<file path="config.mk">
export PLATFORM = asap7
export DESIGN_NAME = sram_uart_tx
export DESIGN_NICKNAME = d
export VERILOG_FILES = /design/src/rtl/uart_pkg.sv /design/src/rtl/sync_fifo.sv /design/src/rtl/sram_uart_tx.sv
export SDC_FILE = /design/constraint.sdc
export NUM_CORES = 1
export LEC_CHECK = 0
export BUFFER_PORTS_ARGS = -buffer_cell BUFx2_ASAP7_75t_R
export CAP_MARGIN = 20
export CORE_ASPECT_RATIO = 1.2
export CORE_UTILIZATION = 30
export CORNER = BC
export CTS_CLUSTER_SIZE = 40
export DETAILED_ROUTE_END_ITERATION = 10
export PLACE_DENSITY = 0.48
export SLEW_MARGIN = 10
export SYNTH_ARGS = -nofsm -noshare
export SYNTH_HDL_FRONTEND = slang
export SYNTH_SLANG_ARGS = --single-unit
</file>
<file path="constraint.sdc">
# times in ps, capacitances in fF
create_clock -name clk -period 360 [get_ports clk]
set_input_delay 72 -clock clk [delete_from_list [all_inputs] [get_ports clk]]
set_output_delay 72 -clock clk [all_outputs]
set_load 1 [all_outputs]
</file>
<file path="src/rtl/uart_pkg.sv">
// Shared types and constants for the memory-mapped UART.
// Status register layout and serialiser states.
package uart_pkg;

  typedef enum logic [1:0] {
    IDLE,
    START,
    DATA,
    STOP
  } uart_state_t;

  localparam int ST_FULL    = 0;
  localparam int ST_EMPTY   = 1;
  localparam int ST_BUSY    = 2;
  localparam int ST_OVF     = 3;
  localparam int ST_CNT_LSB = 8;
  localparam int ST_DIV_LSB = 32;

  localparam int DIV_MIN = 2;

endpackage

</file>
<file path="src/rtl/sync_fifo.sv">
// Single-clock show-ahead FIFO with occupancy count.
// A push into a full FIFO is accepted only alongside a pop.
module sync_fifo #(
  parameter int WIDTH = 8,
  parameter int DEPTH = 16
) (
  input  logic                     clk,
  input  logic                     rst,
  input  logic                     push,
  input  logic                     pop,
  input  logic [WIDTH-1:0]         din,
  output logic [WIDTH-1:0]         dout,
  output logic                     full,
  output logic                     empty,
  output logic [$clog2(DEPTH):0]   count
);

  localparam int AW = $clog2(DEPTH);
  localparam int CW = AW + 1;

  logic [WIDTH-1:0] mem [DEPTH];
  logic [AW-1:0]    wr_ptr;
  logic [AW-1:0]    rd_ptr;
  logic             do_push;
  logic             do_pop;

  assign full    = (count == CW'(DEPTH));
  assign empty   = (count == '0);
  assign do_pop  = pop && !empty;
  assign do_push = push && (!full || do_pop);
  assign dout    = mem[rd_ptr];

  always_ff @(posedge clk) begin
    if (do_push) begin
      mem[wr_ptr] <= din;
    end
  end

  always_ff @(posedge clk) begin
    if (rst) begin
      wr_ptr <= '0;
      rd_ptr <= '0;
      count  <= '0;
    end else begin
      if (do_push) begin
        wr_ptr <= wr_ptr + AW'(1);
      end
      if (do_pop) begin
        rd_ptr <= rd_ptr + AW'(1);
      end
      unique case ({do_push, do_pop})
        2'b10:   count <= count + CW'(1);
        2'b01:   count <= count - CW'(1);
        default: count <= count;
      endcase
    end
  end

endmodule

</file>
<file path="src/rtl/sram_uart_tx.sv">
// SRAM-port UART transmitter: FIFO-buffered 8N1, LSB first.
// One 64-bit status/control register behind the crossbar.
module sram_uart_tx
  import uart_pkg::*;
#(
  parameter int          LEN_ADDR   = 64,
  parameter int          LEN_DATA   = 64,
  parameter int          FIFO_DEPTH = 16,
  parameter logic [31:0] DIV_RESET  = 32'd868
) (
  input  logic                clk,
  input  logic                rst,
  input  logic [LEN_ADDR-1:0] addra,
  input  logic [63:0]         dina,
  output logic [63:0]         douta,
  input  logic                ena,
  input  logic [7:0]          wea,
  output logic                txd,
  output logic                tx_busy
);

  localparam int CW = $clog2(FIFO_DEPTH) + 1;

  logic          push;
  logic          pop;
  logic [7:0]    f_dout;
  logic          f_full;
  logic          f_empty;
  logic [CW-1:0] f_count;

  logic          ovf;
  logic          ovf_set;
  logic          ovf_clr;
  logic [31:0]   div_reg;
  logic [31:0]   eff_div;
  logic [63:0]   status;

  uart_state_t   state, state_n;
  logic [31:0]   baud_cnt, baud_n;
  logic [2:0]    bit_idx, idx_n;
  logic [7:0]    shreg, shreg_n;
  logic [31:0]   div_lat, div_n;
  logic          txd_n;
  logic          load;

  logic          unused_bits;
  assign unused_bits = ^{addra, dina[31:9], wea[3:2]};

  assign push    = ena && wea[0];
  assign ovf_set = push && f_full && !pop;
  assign ovf_clr = ena && wea[1] && dina[8];
  assign eff_div = (div_reg < 32'(DIV_MIN)) ? 32'(DIV_MIN) : div_reg;

  sync_fifo #(
    .WIDTH (8),
    .DEPTH (FIFO_DEPTH)
  ) u_fifo (
    .clk   (clk),
    .rst   (rst),
    .push  (push),
    .pop   (pop),
    .din   (dina[7:0]),
    .dout  (f_dout),
    .full  (f_full),
    .empty (f_empty),
    .count (f_count)
  );

  always_comb begin
    status                      = '0;
    status[ST_FULL]             = f_full;
    status[ST_EMPTY]            = f_empty;
    status[ST_BUSY]             = (state != IDLE);
    status[ST_OVF]              = ovf;
    status[ST_CNT_LSB +: CW]    = f_count;
    status[ST_DIV_LSB +: 32]    = div_reg;
  end

  always_ff @(posedge clk) begin
    if (rst) begin
      douta   <= '0;
      ovf     <= 1'b0;
      div_reg <= DIV_RESET;
    end else begin
      if (ena) begin
        douta <= status;
      end
      if (ovf_set) begin
        ovf <= 1'b1;
      end else if (ovf_clr) begin
        ovf <= 1'b0;
      end
      if (ena && (&wea[7:4])) begin
        div_reg <= dina[63:32];
      end
    end
  end

  // A new frame may start from IDLE or straight out of STOP
  always_comb begin
    state_n = state;
    baud_n  = baud_cnt;
    idx_n   = bit_idx;
    shreg_n = shreg;
    div_n   = div_lat;
    pop     = 1'b0;
    load    = 1'b0;
    unique case (state)
      IDLE: begin
        load = !f_empty;
      end
      START: begin
        if (baud_cnt == '0) begin
          state_n = DATA;
          idx_n   = 3'd0;
          baud_n  = div_lat - 32'd1;
        end else begin
          baud_n  = baud_cnt - 32'd1;
        end
      end
      DATA: begin
        if (baud_cnt == '0) begin
          baud_n = div_lat - 32'd1;
          if (bit_idx == 3'd7) begin
            state_n = STOP;
          end else begin
            idx_n = bit_idx + 3'd1;
          end
        end else begin
          baud_n = baud_cnt - 32'd1;
        end
      end
      STOP: begin
        if (baud_cnt == '0) begin
          load    = !f_empty;
          state_n = IDLE;
        end else begin
          baud_n  = baud_cnt - 32'd1;
        end
      end
      default: state_n = IDLE;
    endcase
    if (load) begin
      pop     = 1'b1;
      shreg_n = f_dout;
      div_n   = eff_div;
      baud_n  = eff_div - 32'd1;
      state_n = START;
    end
  end

  always_comb begin
    txd_n = 1'b1;
    unique case (state_n)
      START:   txd_n = 1'b0;
      DATA:    txd_n = shreg_n[idx_n];
      default: txd_n = 1'b1;
    endcase
  end

  always_ff @(posedge clk) begin
    if (rst) begin
      state    <= IDLE;
      baud_cnt <= '0;
      bit_idx  <= '0;
      shreg    <= '0;
      div_lat  <= DIV_RESET;
      txd      <= 1'b1;
      tx_busy  <= 1'b0;
    end else begin
      state    <= state_n;
      baud_cnt <= baud_n;
      bit_idx  <= idx_n;
      shreg    <= shreg_n;
      div_lat  <= div_n;
      txd      <= txd_n;
      tx_busy  <= (state_n != IDLE);
    end
  end

endmodule

</file>
<file path="asap7_excerpts/config.mk">
# Excerpt of asap7/config.mk
# A value set with ?= is a default, which the design's own settings replace.
export DONT_USE_CELLS          = *x1p*_ASAP7* *xp*_ASAP7*
export DONT_USE_CELLS          += SDF* ICG*
export PLACE_DENSITY ?= 0.60
export MIN_ROUTING_LAYER       ?= M2
export MIN_CLK_ROUTING_LAYER   ?= M4
export MAX_ROUTING_LAYER       ?= M7
</file>
<file path="asap7_excerpts/tech.lef">
# Excerpt of asap7/lef/asap7_tech_1x_201209.lef
LAYER M1
  TYPE ROUTING ;
  DIRECTION VERTICAL ;
  PITCH 0.036 ;
  WIDTH 0.018 ;
END M1
LAYER M2
  TYPE ROUTING ;
  DIRECTION HORIZONTAL ;
  WIDTH 0.018 ;
  PITCH 0.045 0.036 ;
END M2
LAYER M3
  TYPE ROUTING ;
  DIRECTION VERTICAL ;
  PITCH 0.036 ;
  WIDTH 0.018 ;
END M3
LAYER M4
  TYPE ROUTING ;
  DIRECTION HORIZONTAL ;
  PITCH 0.048 ;
  WIDTH 0.024 ;
END M4
LAYER M5
  TYPE ROUTING ;
  DIRECTION VERTICAL ;
  PITCH 0.048 ;
  WIDTH 0.024 ;
END M5
LAYER M6
  TYPE ROUTING ;
  DIRECTION HORIZONTAL ;
  PITCH 0.064 ;
  WIDTH 0.032 ;
END M6
LAYER M7
  TYPE ROUTING ;
  DIRECTION VERTICAL ;
  PITCH 0.064 ;
  WIDTH 0.032 ;
  TYPE ROUTING ;
  DIRECTION VERTICAL ;
END M7
# Excerpt of asap7/lef/asap7sc7p5t_28_R_1x_220121a.lef
SITE asap7sc7p5t
  CLASS CORE ;
  SIZE 0.054 BY 0.270 ;
END asap7sc7p5t
</file>
<file path="asap7_excerpts/setRC.tcl">
# Excerpt of asap7/setRC.tcl
# Resistance in kohm and capacitance in fF, per um of wire. Final timing uses extracted values instead.
set_layer_rc -layer M2 -resistance 4.62311E-02 -capacitance 1.84542E-01
set_layer_rc -layer M3 -resistance 3.63251E-02 -capacitance 1.53955E-01
set_layer_rc -layer M4 -resistance 2.03083E-02 -capacitance 1.89434E-01
set_layer_rc -layer M5 -resistance 1.93005E-02 -capacitance 1.71593E-01
set_layer_rc -layer M6 -resistance 1.18619E-02 -capacitance 1.76146E-01
set_layer_rc -layer M7 -resistance 1.25311E-02 -capacitance 1.47030E-01
set_wire_rc -signal -resistance 3.23151E-02 -capacitance 1.73323E-01
set_wire_rc -clock -resistance 5.13971E-02 -capacitance 1.44549E-01
</file>
<file path="asap7_excerpts/cells.lib">
/* Parts of the Liberty data used for synthesis and timing (excerpt, values as in the source).
   Cells: for some kinds of gate, the type with the most total area after synthesis (run 1). It also
   covers part of the worst setup path after synthesis (run 1). Some of that path's arcs have their
   delay table, in full. Of an arc's conditions, only those that set its delay on the path are kept.
   Further tables are examples, with their first few index points only. All files have the units and
   conditions of the first. Other cells, attributes and tables are omitted. */
/* asap7/lib/NLDM/asap7sc7p5t_AO_RVT_FF_nldm_211120.lib.gz */
library (asap7sc7p5t_AO_RVT_FF_nldm_211120) {
  delay_model : table_lookup;
  capacitive_load_unit (1,ff);
  leakage_power_unit : "1pW";
  time_unit : "1ps";
  voltage_unit : "1V";
  nom_temperature : 0;
  nom_voltage : 0.77;
  operating_conditions (PVT_0P77V_0C) {
    process : 1;
    temperature : 0;
    voltage : 0.77;
  }
  cell (AO21x1_ASAP7_75t_R) {
    area : 0.08748;
    leakage_power () {
      value : 82.0151;
    }
    pin (Y) {
      direction : output;
      function : "(A1 * A2) + (B)";
    }
    pin (A1) {
      direction : input;
      capacitance : 0.620008;
    }
    pin (A2) {
      direction : input;
      capacitance : 0.634173;
    }
    pin (B) {
      direction : input;
      capacitance : 0.634463;
    }
  }
}
/* asap7/lib/NLDM/asap7sc7p5t_INVBUF_RVT_FF_nldm_220122.lib.gz */
library (asap7sc7p5t_INVBUF_RVT_FF_nldm_211120) {
  lu_table_template (delay_template_7x7_x1) {
    variable_1 : input_net_transition;
    variable_2 : total_output_net_capacitance;
  }
  cell (BUFx6f_ASAP7_75t_R) {
    area : 0.1458;
    pin (Y) {
      direction : output;
      function : "A";
      timing () {
        related_pin : "A";
        timing_sense : positive_unate;
        timing_type : combinational;
        cell_rise (delay_template_7x7_x1) {
          index_1 ("5, 10, 20, 40, 80, 160, 320");
          index_2 ("2.88, 5.76, 11.52, 23.04, 46.08, 92.16, 184.32");
          values ( \
            "11.1796, 12.8783, 15.8158, 21.211, 31.6714, 52.4367, 93.878", \
            "12.7552, 14.4453, 17.3573, 22.7503, 33.1754, 54.0266, 95.4381", \
            "15.2904, 17.0001, 19.9247, 25.3504, 35.7968, 56.5456, 97.9057", \
            "18.7636, 20.5212, 23.5191, 28.9429, 39.4394, 60.216, 101.649", \
            "23.2679, 25.1298, 28.2278, 33.6601, 44.03, 64.9119, 106.453", \
            "28.7549, 30.8306, 34.1025, 39.6278, 50.11, 70.8639, 112.367", \
            "34.8474, 37.2272, 40.9109, 46.8083, 57.3144, 77.7961, 119.399" \
          );
        }
      }
    }
    pin (A) {
      direction : input;
      capacitance : 1.33316;
    }
  }
}
/* asap7/lib/NLDM/asap7sc7p5t_SIMPLE_RVT_FF_nldm_211120.lib.gz */
library (asap7sc7p5t_SIMPLE_RVT_FF_nldm_250407) {
  lu_table_template (delay_template_7x7) {
    variable_1 : input_net_transition;
    variable_2 : total_output_net_capacitance;
  }
  power_lut_template (power_template_7x7) {
    variable_1 : input_transition_time;
    variable_2 : total_output_net_capacitance;
  }
  cell (FAx1_ASAP7_75t_R) {
    area : 0.20412;
    pin (CON) {
      direction : output;
      function : "(!A * !B) + (!A * !CI) + (!B * !CI)";
      timing () {
        related_pin : "CI";
        timing_sense : negative_unate;
        timing_type : combinational;
        when : "(A * !B)";
        cell_fall (delay_template_7x7) {
          index_1 ("5, 10, 20, 40, 80, 160, 320");
          index_2 ("0.72, 1.44, 2.88, 5.76, 11.52, 23.04, 46.08");
          values ( \
            "10.9892, 14.0294, 19.9788, 31.7355, 55.1373, 101.879, 195.346", \
            "12.4386, 15.5025, 21.48, 33.2613, 56.6808, 103.44, 196.913", \
            "15.3452, 18.5059, 24.4997, 36.3204, 59.7828, 106.553, 200.036", \
            "19.2568, 23.4233, 30.4684, 42.4802, 65.9482, 112.765, 206.252", \
            "24.2047, 29.6151, 38.8998, 53.9053, 78.3794, 125.249, 218.742", \
            "30.1801, 37.2975, 49.3791, 69.267, 100.411, 150.234, 243.798", \
            "37.2115, 46.3424, 62.2412, 88.3059, 129.615, 193.806, 293.949" \
          );
        }
      }
    }
    pin (SN) {
      direction : output;
      function : "(A * B * !CI) + (A * !B * CI) + (!A * B * CI) + (!A * !B * !CI)";
    }
    pin (A) {
      direction : input;
      capacitance : 2.04328;
    }
    pin (B) {
      direction : input;
      capacitance : 2.24198;
    }
    pin (CI) {
      direction : input;
      capacitance : 1.65129;
    }
  }
  cell (NAND2x1_ASAP7_75t_R) {
    area : 0.08748;
    cell_leakage_power : 73.0228;
    leakage_power () {
      value : 73.0228;
    }
    pin (Y) {
      direction : output;
      function : "(!A) + (!B)";
      internal_power () {
        related_pin : "B";
        rise_power (power_template_7x7) {
          index_1 ("5, 10");
          index_2 ("0.72, 1.44");
          values ( \
            "0.258992, 0.283162", \
            "0.236216, 0.257186" \
          );
        }
      }
    }
    pin (A) {
      direction : input;
      capacitance : 1.07898;
    }
    pin (B) {
      direction : input;
      capacitance : 1.08055;
    }
  }
}
/* asap7/lib/NLDM/asap7sc7p5t_SEQ_RVT_FF_nldm_220123.lib */
library (asap7sc7p5t_SEQ_RVT_FF_nldm_220123) {
  power_lut_template (passive_power_template_7x1) {
    variable_1 : input_transition_time;
  }
  cell (DFFHQNx1_ASAP7_75t_R) {
    area : 0.2916;
    leakage_power () {
      value : 150.698;
    }
    pin (QN) {
      direction : output;
      function : "IQN";
    }
    pin (CLK) {
      direction : input;
      capacitance : 0.52201;
      internal_power () {
        when : "(!D * !QN)";
        fall_power (passive_power_template_7x1) {
          index_1 ("5, 10, 20");
          values ( \
            "0.729938, 0.724046, 0.718802" \
          );
        }
      }
    }
    pin (D) {
      direction : input;
      capacitance : 0.62135;
    }
    ff (IQN,IQNN) {
      clocked_on : "CLK";
      next_state : "!D";
    }
  }
}
</file>
# Cells and area after synthesis (run 1), for the excerpt's cell types
[synth_cells_by_type]
columns = ["cell", "count", "area_um2"]
rows = [
  ["DFFHQNx1", 298, 86.897],
  ["NAND2x1", 208, 18.196],
  ["AO21x1", 184, 16.096],
  ["BUFx6f", 8, 1.166],
  ["FAx1", 2, 0.408],
  ["types not in the excerpt (38)", 1025, 102.774],
  ["total", 1725, 225.538],
]

# Slew, load and delay along the worst setup path after synthesis (run 1)
# Ideal clock, no wire load.
[synth_launch]
kind = "reg2reg"
launch_clock_arrival_ps = 0.0
[synth_path_arcs]
columns = ["cell", "pins", "edges", "input_slew_ps", "load_cap_fF", "cell_delay_ps"]
rows = [
  ["DFFHQNx1", "CLK to QN", "rise to rise", 0.0, 1.33, 35.1],
  ["BUFx6f", "A to Y", "rise to rise", 16.7, 5.49, 16.0],
  ["AND4x2", "A to Y", "rise to rise", 9.1, 5.62, 33.1],
  ["AND5x2", "D to Y", "rise to rise", 25.0, 6.24, 39.7],
  ["AO31x2", "A2 to Y", "rise to rise", 26.5, 3.55, 23.2],
  ["BUFx3", "A to Y", "rise to rise", 15.9, 6.27, 19.7],
  ["AND3x1", "B to Y", "rise to rise", 15.8, 0.69, 18.7],
  ["BUFx3", "A to Y", "rise to rise", 9.4, 5.97, 17.7],
  ["FAx1", "CI to CON", "rise to fall", 15.1, 2.42, 21.1],
  ["INVx1", "A to Y", "fall to rise", 33.4, 1.65, 14.9],
  ["FAx1", "CI to CON", "rise to fall", 18.2, 1.08, 16.4],
  ["XNOR2x2", "A to Y", "fall to rise", 22.8, 1.73, 24.8],
  ["AND3x1", "C to Y", "rise to rise", 10.1, 0.65, 17.6],
  ["OA21x2", "A2 to Y", "rise to rise", 8.9, 0.62, 14.9],
]
[synth_path_end]
arrival_ps = 312.8
required_ps = 344.9
path_slack_ps = 32.2

==> results of run 1 <==
-- placed cells by master, fill, tap and decap left out, types with 75 or more instances in the layout --
cell type    n
AO21x1     184
OA211x2    136
AND2x2     110
INVx1      103
NAND2x1    207
DFFHQNx1   298
NOR2x1      94
XNOR2x2     78
AND3x1      75
OA21x2      76
BUFx2       93
-- per-stage QoR --
stage | hold slack, ps | cells
after detailed placement | 40.2 | 1948
after floorplan | 38.9 | 1747
final | 21.9 | 1980
after CTS | 15.6 | 1980
after global placement | 40.2 | 1948
after global routing | 16.1 | 1980
-- layout make-up --
class                   count  area share [%]
multi-input cells        1166            50.7
flip-flops and latches    298            36.2
repair buffers            135            4.60
clock buffers              27            3.10
well taps                 220            2.67
inverters                 106            1.95
tie cells                  23           0.419
clock inverters             5           0.340
-- report_power, final --
group / switching [uW] / leakage [uW] / internal, uW
sequential: 174 / 0.0438 / 1570
clock: 490 / 0.00795 / 600
combinational: 953 / 0.112 / 1010
total: 1620 / 0.164 / 3180
-- critical path: stages (launching register included) --
cell      delay (ps)
DFFHQNx1          55
AND4x1            32
AND2x2            24
NOR2x1            43
AND2x2            36
BUFx24            23
NAND3x1           42
INVx1             10
AO21x1            18
OAI22x1           11
-- kinds of logic after synthesis --
group | synth area share [%]
buffers and inverters | 7.47
AND/OR/NAND/NOR | 24.4
AO/OA/AOI/OAI | 23.1
flip-flops | 38.5
XOR/XNOR | 6.33
adder cells (fa/ha/maj) | 0.181
other | 0.0194
-- path summary, 6_finish.rpt --
kind	endpoint	slack, ps	cells past startpoint
min	div_reg[22]	22	2
min reg2reg	baud_cnt[7]	40	1
max reg2reg	baud_cnt[0]	11	9
max	baud_cnt[0]	11	9
-- layer usage --
| layer | vias up | routed length [microns] |
|---|---|---|
| M7 | - | 0 |
| M6 | 0 | 0 |
| M5 | 0 | 123 |
| M4 | 122 | 238 |
| M3 | 550 | 2730 |
| M2 | 8292 | 2070 |
| M1 | 5858 | - |
==> key figures, run 1 <==
STA
  – Worst clock skew: roughly 7.6 ps
  – Min Tclk post-route: 349 ps
  – Max_slew headroom: 44.8%
  – Least-Margin Pin Slew: 176 ps
  – Final Hold Fails: 0
  – Unrepaired setup endpoints after global routing: false
  – F_max: approximately 2900 MHz
  – Slew Viols, Final: 0
  – Fin worst setup slack: 11.4 ps
  – Fin Setup TNS: 0 ps
  – Final setup viols: 0
  – Period utilization: ~97%

Synthesis
  – Syn Area/Cell: between 0.1 and 0.15 sq um
  – Yosys top cell by area: DFFHQNx1
  – Ranking of synthesized cells by area: DFFHQNx1, NAND2x1, AO21x1
  – Register area share after synthesis: around 39%
  – Synth top area share: approximately two fifths
  – Register bit total from synthesis: a little under 300
  – Post-synthesis async set-or-reset flop share: 0%
  – Synth cell types: 43
  – Yosys warns: 1
  – Most numerous cell in the Yosys netlist: DFFHQNx1
  – Top FF cell, synth: DFFHQNx1
  – Cells after Synth: about 1700
  – Most instantiated cells after synthesis: DFFHQNx1, NAND2x1, AO21x1
  – Post-Syn Area: between 200 and 250 sq um

Die
  – Die width: around 27 microns
  – Die Ht: 32.0 microns
  – Initial Utilization: a little under a third
  – Rows: 110
  – Die ar.: ~870 sq um
  – Core Area: 743 sq um
  – # IOs: between 200 and 250

Clock tree
  – CTS Buf Count: 18
  – Worst-Skew Late Latency: ~71 ps
  – H-tree levels: 1
  – Clock Path Buffers: 3
  – Root Buffer Master: BUFx8
  – Clk slew on worst S/H paths: 14 ps
  – CTS tree: built
  – Post-CTS Hold Fix Bufs: 0
  – # clock sinks: slightly below 300
  – PostCTS Resize Cnt: 0
  – Post-CTS setup buffers: 0

Power and ir drop
  – Total power draw: 4800 uW
  – Leak: about 0.16 uW
  – Max VDD drop: about 5.7 mV
  – Pwr Density: about 20000 nW/um^2

Final layout
  – Multi-input logic area: about 120 sq um
  – Register Area: between 80 and 90 sq um
  – Nets: roughly 1900
  – ANT cells: 0
  – Area delta synth->final: 6.47%
  – Final core utilization: 32.3%
  – Largest register FFs: around 130
  – Cell area after layout: ~240 sq um
  – Fillcell total: about 3400
  – Biggest regs: u_fifo.mem x128, douta x41
  – Top reg by flops: u_fifo.mem
  – Share of layout cells above drive strength 1: between 30 and 40%

Place
  – Gp weighted congestion: around 0.55
  – Pre-CTS setup slack: 32.4 ps
  – Dpl hpwl: about 3500 microns
  – IO buf count: 92
  – Dpl cell area: 232 sq um

Drt
  – Routed wire per std cell: about 2.6 microns
  – Vias/cell: approximately 7.5
  – Total Wirelength: about 5000 microns
  – Via count: between 10000 and 15000
  – Post-route DRC: 0
  – Drt first pass iters: 4
  – Final ANT Viol Nets: 0
  – DR iter-0 viols: approximately 320

Critical path
  – Startpoint Class: flip-flop
  – Worst setup path start: u_fifo.count[3]
  – Crit path max fanout: 70
  – Setup Crit Path Kind: reg -> reg
  – Worst path required time: ~410 ps
  – Source of the worst register-to-register timing path: u_fifo.count[3]
  – CP Capture Type: flip-flop
  – Worst EP arrival: around 400 ps

Global routing
  – Global Route M4 Usage: 1.01%
  – GR Util All Layers: about 6.9%
  – Top Usage Layer GRT: M3
  – M3 usage: between 15 and 20%
  – Total grt overflow: 0
  – Global-route wire length before repair: between 7000 and 8000 microns
  – M2 usage: about 15%
  – Vias in the first global route: around 13000
  – Largest net degree at the start of global routing: 81

Job
  – MaxCap Viol Count: 0

Outcome
  – Outcome: completed

Hold path
  – Hold WC Path Type: in -> reg
  – Hold Startpoint: dina[54]
Power figures use the tool's default switching activity.
==> inputs of run 2 (changes only) <==
--- a/config.mk
+++ b/config.mk
@@ -8,11 +8,11 @@
 export BUFFER_PORTS_ARGS = -buffer_cell BUFx2_ASAP7_75t_R
 export CAP_MARGIN = 20
 export CORE_ASPECT_RATIO = 1.2
-export CORE_UTILIZATION = 30
+export CORE_UTILIZATION = 59
 export CORNER = BC
 export CTS_CLUSTER_SIZE = 40
 export DETAILED_ROUTE_END_ITERATION = 10
-export PLACE_DENSITY = 0.48
+export PLACE_DENSITY = 0.81
 export SLEW_MARGIN = 10
 export SYNTH_ARGS = -nofsm -noshare
 export SYNTH_HDL_FRONTEND = slang
==> run 2 against run 1 <==
Core utilization grew 30 points; total power fell by 3.6%; design area is 1.6% lower; final cell count is 3.6% lower; clock skew shrank 0.76 ps; critical path type unchanged; global-route usage up 4.4 points; hold slack gained 2.6 ps; register-to-register slack better by 17 ps.
==> key figures, run 2 (synthesized netlist as in run 1, its figures left out) <==
Critical path
  – Critical Path Slowest Stage Cell: DFFHQNx1
  – Crit path max-delay family: simple AND/OR/NAND/NOR gates
  – Critical path's largest stage delay: about 50 ps
  – Startpoint Class: flip-flop
  – Setup Crit Path Kind: reg -> reg
  – CP Buf/Inv Count: 1
  – Crit-path cells: AND4x2 > AND5x2 > AO31x2 > AND3x1 > FAx1 > INVx1 > FAx1 > XNOR2x2 > AND3x1 > OA21x2
  – Worst EP arrival: just under 400 ps
  – CP Capture Type: flip-flop
  – Worst path required time: between 400 and 500 ps
  – Crit path max fanout: 12

Place
  – DP Cell Count: 1884
  – IO buf count: 92
  – Dpl hpwl: ~3200 microns
  – Gp weighted congestion: ~0.61

Final layout
  – Fillcell total: about 1900
  – Commonest non-fill, non-tap cell in the layout: DFFHQNx1
  – Biggest regs: u_fifo.mem x128, douta x41
  – Area delta synth->final: 4.72%
  – Share of layout cells above drive strength 1: between 30% and 40%
  – Largest register FFs: 128
  – Nets: ~1900
  – Non-filler cells, final: around 1900
  – ANT cells: 0
  – Most frequent cells in the layout: DFFHQNx1, NAND2x1, AO21x1
  – Top reg by flops: u_fifo.mem
  – Multi-input logic area: roughly 120 sq um
  – Register Area: 86.9 sq um

Power and ir drop
  – Switching power: 1560 uW
  – Sequential power share: a little under two fifths
  – Pwr Density: a little under 20000 nW/um^2
  – Clk network pwr share: between 20% and 30%
  – Total power draw: 4630 uW
  – Comb pwr share: between 40 and 50%
  – Leak: between 0.15 and 0.2 uW
  – Internal: around 3100 uW
  – Net Sw Frac: roughly 34%
  – Max VDD drop: ~5.7 mV

Drt
  – Final ANT Viol Nets: 0
  – M3 routed WL: around 2500 microns
  – Via count: around 15000
  – Drt first pass iters: 4
  – Post-route DRC: 0
  – Vias/cell: between 7 and 8
  – DR iter-0 viols: approximately 350
  – DR top layer: M5
  – Routed M4 length: ~390 microns
  – Routed length on M2: around 1500 microns
  – Total Wirelength: between 4000 and 5000 microns
  – Routed wire per std cell: approximately 2.3 microns

Clock tree
  – Worst-Skew Late Latency: between 60 and 70 ps
  – Clock Path Buffers: 3
  – CTS Buf Count: 16
  – Post-CTS setup buffers: 0
  – # clock sinks: 298
  – H-tree levels: 1
  – Post-CTS Hold Fix Bufs: 0
  – Root Buffer Master: BUFx8
  – PostCTS Resize Cnt: 0
  – CTS tree: built
  – Clk slew on worst S/H paths: roughly 15 ps

STA
  – Final setup viols: 0
  – Max_slew headroom: about 28%
  – Slew Viols, Final: 0
  – Fin Setup TNS: 0 ps
  – Final Hold Fails: 0
  – Period utilization: 92.2%
  – Least-Margin Pin Slew: 232 ps
  – Min Hold Slack: roughly 25 ps
  – F_max: 3010 MHz
  – Unrepaired setup endpoints after global routing: false
  – Worst clock skew: approximately 7 ps
  – Min Tclk post-route: roughly 330 ps

Global routing
  – GR Util All Layers: 11.4%
  – Total grt overflow: 0
  – Vias in the first global route: 13700
  – Largest net degree at the start of global routing: approximately 100
  – Global-route wire length before repair: around 6900 microns

Die
  – Initial Utilization: 59.3%
  – Die ar.: around 460 sq um
  – # IOs: roughly 200
  – Die width: 19.8 microns
  – Die Ht: ~23 microns
  – Core Area: ~380 sq um
  – Rows: ~80

Hold path
  – Hold WC Path Type: in -> reg

Outcome
  – Outcome: completed

Job
  – MaxCap Viol Count: 0
## run 2: cell count changes in the layout (fill, tap and decap cells not counted), sizes merged
cell | previous run | this run
INV | 110 | 109
CKINVDC | 1 | 0
BUF | 162 | 155
## run 2: power by group through the flow
stage / logic, uW / registers (uW) / clock network [uW]
floorplan: 1780 / 1760 / 0
global placement: 1920 / 1790 / 0
detailed placement: 1930 / 1790 / 0
CTS: 1940 / 1750 / 926
global route: 2020 / 1760 / 959
finish: 1950 / 1750 / 923
## run 2: final cells by class
type	instances	share of cell area [%]
clock buffers	22	2.62
clock inverters	3	0.0926
inverters	106	1.98
multi-input cells	1166	51.6
flip-flops and latches	298	36.8
well taps	158	1.95
tie cells	23	0.426
repair buffers	133	4.56
## run 2: final timing paths
kind         depth (start not counted)         from  slack, ps         endpoint
max                                 10  baud_cnt[1]         28  u_fifo.count[3]
min                                  2     dina[49]         25      div_reg[17]
max reg2reg                         10  baud_cnt[1]         28  u_fifo.count[3]
min reg2reg                          1  baud_cnt[7]         42      baud_cnt[7]
## run 2: layer usage
metal / vias to the layer above / global-route usage, %
M1: 5845 / -
M2: 8117 / 23.9
M3: 823 / 26.5
M4: 114 / 1.87
M5: 0 / 2.25
M6: 0 / 0
M7: - / 0.0357
## run 2: worst register-to-register path, stage by stage, from the launching register on
cell and delay [ps]:
DFFHQNx1 50, AND4x2 43, AND5x2 42, AO31x2 37, AND3x1 32, FAx1 25
INVx1 16, FAx1 17, XNOR2x2 25, AND3x1 19, OA21x2 16
## run 2: through the flow
| step | utilization [%] | setup slack (ps) | instance area (sq um) |
|---|---|---|---|
| 2_1_floorplan | - | 32.2 | 227 |
| 3_3_place_gp | 60.4 | 32.1 | 230 |
| 5_1_grt | 62.1 | 19.3 | 236 |
| 3_5_place_dp | 60.4 | 31.0 | 230 |
| 4_1_cts | 62.1 | 32.5 | 236 |
| 6_report | 62.1 | 27.9 | 236 |
==> inputs of run 3 (changes only) <==
--- a/config.mk
+++ b/config.mk
@@ -5,13 +5,13 @@
 export SDC_FILE = /design/constraint.sdc
 export NUM_CORES = 1
 export LEC_CHECK = 0
-export BUFFER_PORTS_ARGS = -buffer_cell BUFx2_ASAP7_75t_R
 export CAP_MARGIN = 20
 export CORE_ASPECT_RATIO = 1.2
-export CORE_UTILIZATION = 59
+export CORE_UTILIZATION = 64
 export CORNER = BC
 export CTS_CLUSTER_SIZE = 40
 export DETAILED_ROUTE_END_ITERATION = 10
+export DONT_BUFFER_PORTS = 1
 export PLACE_DENSITY = 0.81
 export SLEW_MARGIN = 10
 export SYNTH_ARGS = -nofsm -noshare
==> run 3 against run 2 <==
Sequential share of layout area up 0.92 points; global-route usage up 0.93 points; register-to-register slack worse by 3 ps; critical path type unchanged; clock skew down 1.5 ps; die area down 7.1%; combinational power down 4%.
==> key figures, run 3 (synthesized netlist as in run 1, its figures left out) <==
Final layout
  – Top reg by flops: u_fifo.mem
  – Share of layout cells above drive strength 1: about a third
  – Nets: between 1500 and 2000
  – Cell area after layout: 230 sq um
  – Largest register FFs: 128
  – Biggest regs: u_fifo.mem x128, douta x41
  – ANT cells: 0
  – Most frequent cells in the layout: DFFHQNx1, NAND2x1, AO21x1
  – Commonest non-fill, non-tap cell in the layout: DFFHQNx1
  – Area delta synth->final: 2.17%

Global routing
  – Global Route M4 Usage: between 2 and 2.5%
  – Vias in the first global route: approximately 13000
  – Total grt overflow: 0
  – GR Util All Layers: 12.3%
  – M3 usage: 28.8%
  – Global-route wire length before repair: ~6900 microns
  – Top Usage Layer GRT: M3
  – Largest net degree at the start of global routing: a little over 90
  – M2 usage: 24.7%

Power and ir drop
  – Clk network pwr share: approximately 20%
  – Max VDD drop: between 6 and 7 mV
  – Comb pwr share: a little over 40%
  – Sequential power share: approximately two fifths
  – Pwr Density: a little under 20000 nW/um^2
  – Switching power: between 1500 and 2000 uW
  – Internal: about 3000 uW
  – Net Sw Frac: about 34%
  – Total power draw: between 4000 and 5000 uW
  – Leak: 0.158 uW

Critical path
  – Reg2reg setup slack: roughly 24 ps
  – Setup Crit Path Kind: reg -> reg
  – CP dominant cell by count: AND2x2
  – CP Buf/Inv Count: 2
  – Critical Path Slowest Stage Cell: DFFHQNx1
  – Source of the worst register-to-register timing path: u_fifo.count[3]
  – Crit path max-delay family: simple AND/OR/NAND/NOR gates
  – Critical path's largest stage delay: around 55 ps
  – Crit path max fanout: between 40 and 50
  – Startpoint Class: flip-flop
  – Worst path required time: ~410 ps
  – FF-to-FF End: baud_cnt[0]
  – CP Capture Type: flip-flop
  – Crit-path cells: AND4x1 > AND2x2 > NOR2x1 > AND2x2 > BUFx6f > NAND3x1 > INVx1 > AO21x1 > OAI22x1
  – Worst EP arrival: 390 ps
  – Worst r2r path cells: 9

STA
  – Max_slew headroom: 37.8%
  – F_max: roughly 3000 MHz
  – Least-Margin Pin Slew: roughly 200 ps
  – Period utilization: between 90% and 100%
  – Final setup viols: 0
  – Min Tclk post-route: 336 ps
  – Fin Setup TNS: 0 ps
  – Worst clock skew: between 5 and 6 ps
  – Final Hold Fails: 0
  – Slew Viols, Final: 0
  – Unrepaired setup endpoints after global routing: false

Die
  – Die width: around 19 microns
  – Core Area: between 300 and 400 sq um
  – Die ar.: ~430 sq um
  – Initial Utilization: approximately 65%
  – Rows: between 70 and 80
  – Die Ht: between 20 and 25 microns
  – # IOs: 205

Drt
  – Final ANT Viol Nets: 0
  – Vias/cell: 8.02
  – Post-route DRC: 0
  – DR iter-0 viols: 301
  – Total Wirelength: ~4500 microns
  – Via count: 14800
  – Drt first pass iters: 4
  – Routed wire per std cell: ~2.4 microns

Clock tree
  – Worst-Skew Late Latency: a little over 70 ps
  – Clk slew on worst S/H paths: ~12 ps
  – Root Buffer Master: BUFx4
  – CTS tree: built
  – Clock Path Buffers: 3
  – PostCTS Resize Cnt: 0
  – Post-CTS setup buffers: 0
  – CTS Buf Count: 35
  – # clock sinks: slightly below 300
  – H-tree levels: 2

Hold path
  – Hold EP: u_fifo.mem[9][2]
  – Hold Startpoint: dina[2]
  – WHS Path Cells: 1
  – Hold WC Path Type: in -> reg

Job
  – MaxCap Viol Count: 0

Outcome
  – Outcome: completed

Place
  – Dpl hpwl: between 3000 and 4000 microns
  – Dpl cell area: ~220 sq um
  – IO buf count: 0
  – Gp weighted congestion: ~0.6
## run 3: routing by layer
metal  wire length (microns)  vias up  share of wire [%]
M3                      2490      775                 55
M5                       168        0                3.7
M7                         0        -                  0
M4                       373      140                8.3
M1                         -     5723                  -
M2                      1490     8148                 33
M6                         0        0                  0
## run 3: worst reg2reg max path, stage by stage (launching register included)
cell	delay (ps)
DFFHQNx1	55
AND4x1	32
AND2x2	23
NOR2x1	39
AND2x2	40
BUFx6f	20
NAND3x1	72
INVx1	11
AO21x1	18
OAI22x1	10
## run 3: cell type report
| class | count | area [sq um] |
|---|---|---|
| Inverter | 106 | 4.68 |
| Tap cell | 150 | 4.37 |
| Sequential cell | 298 | 86.9 |
| Clock buffer | 48 | 6.97 |
| Clock inverter | 4 | 0.335 |
| Timing Repair Buffer | 49 | 4.40 |
| Tie cell | 23 | 1.01 |
| Fill cell | 1759 | 115 |
| Multi-Input combinational cell | 1166 | 122 |
## run 3: through the flow
step | setup WS [ps] | hold slack [ps] | std cells | util, %
2_1_floorplan | 32.2 | 38.9 | 1747 | -
3_3_place_gp | 39.0 | 40.3 | 1788 | 64.5
3_5_place_dp | 35.8 | 40.2 | 1788 | 64.5
4_1_cts | 36.1 | 0.230 | 1840 | 66.6
5_1_grt | 26.7 | 0.0496 | 1844 | 66.7
6_report | 24.4 | 5.03 | 1844 | 66.7
## run 3: timing repair
| action | in CTS | in global routing |
|---|---|---|
| hold buffers | 0 | 4 |
| endpoints found under the hold margin | 0 | 13 |
| endpoints found under the setup margin | 0 | 0 |
## run 3: power groups by stage
stage	Clock, uW	Sequential (uW)	Combinational [uW]
6_report	919	1750	1880
3_5_place_dp	0	1790	1860
3_3_place_gp	0	1790	1840
4_1_cts	921	1750	1870
5_1_grt	958	1760	1950
2_1_floorplan	0	1760	1780
## run 3: worst max-delay path by stage
stage,endpoint,cells after the start,startpoint
6_report,baud_cnt[0],9,u_fifo.count[3]
5_1_grt,u_fifo.count[3],10,baud_cnt[5]
4_1_cts,u_fifo.count[3],10,baud_cnt[5]
3_5_place_dp,u_fifo.count[3],10,baud_cnt[5]
3_3_place_gp,u_fifo.count[3],10,baud_cnt[5]
2_1_floorplan,u_fifo.count[3],13,baud_cnt[0]
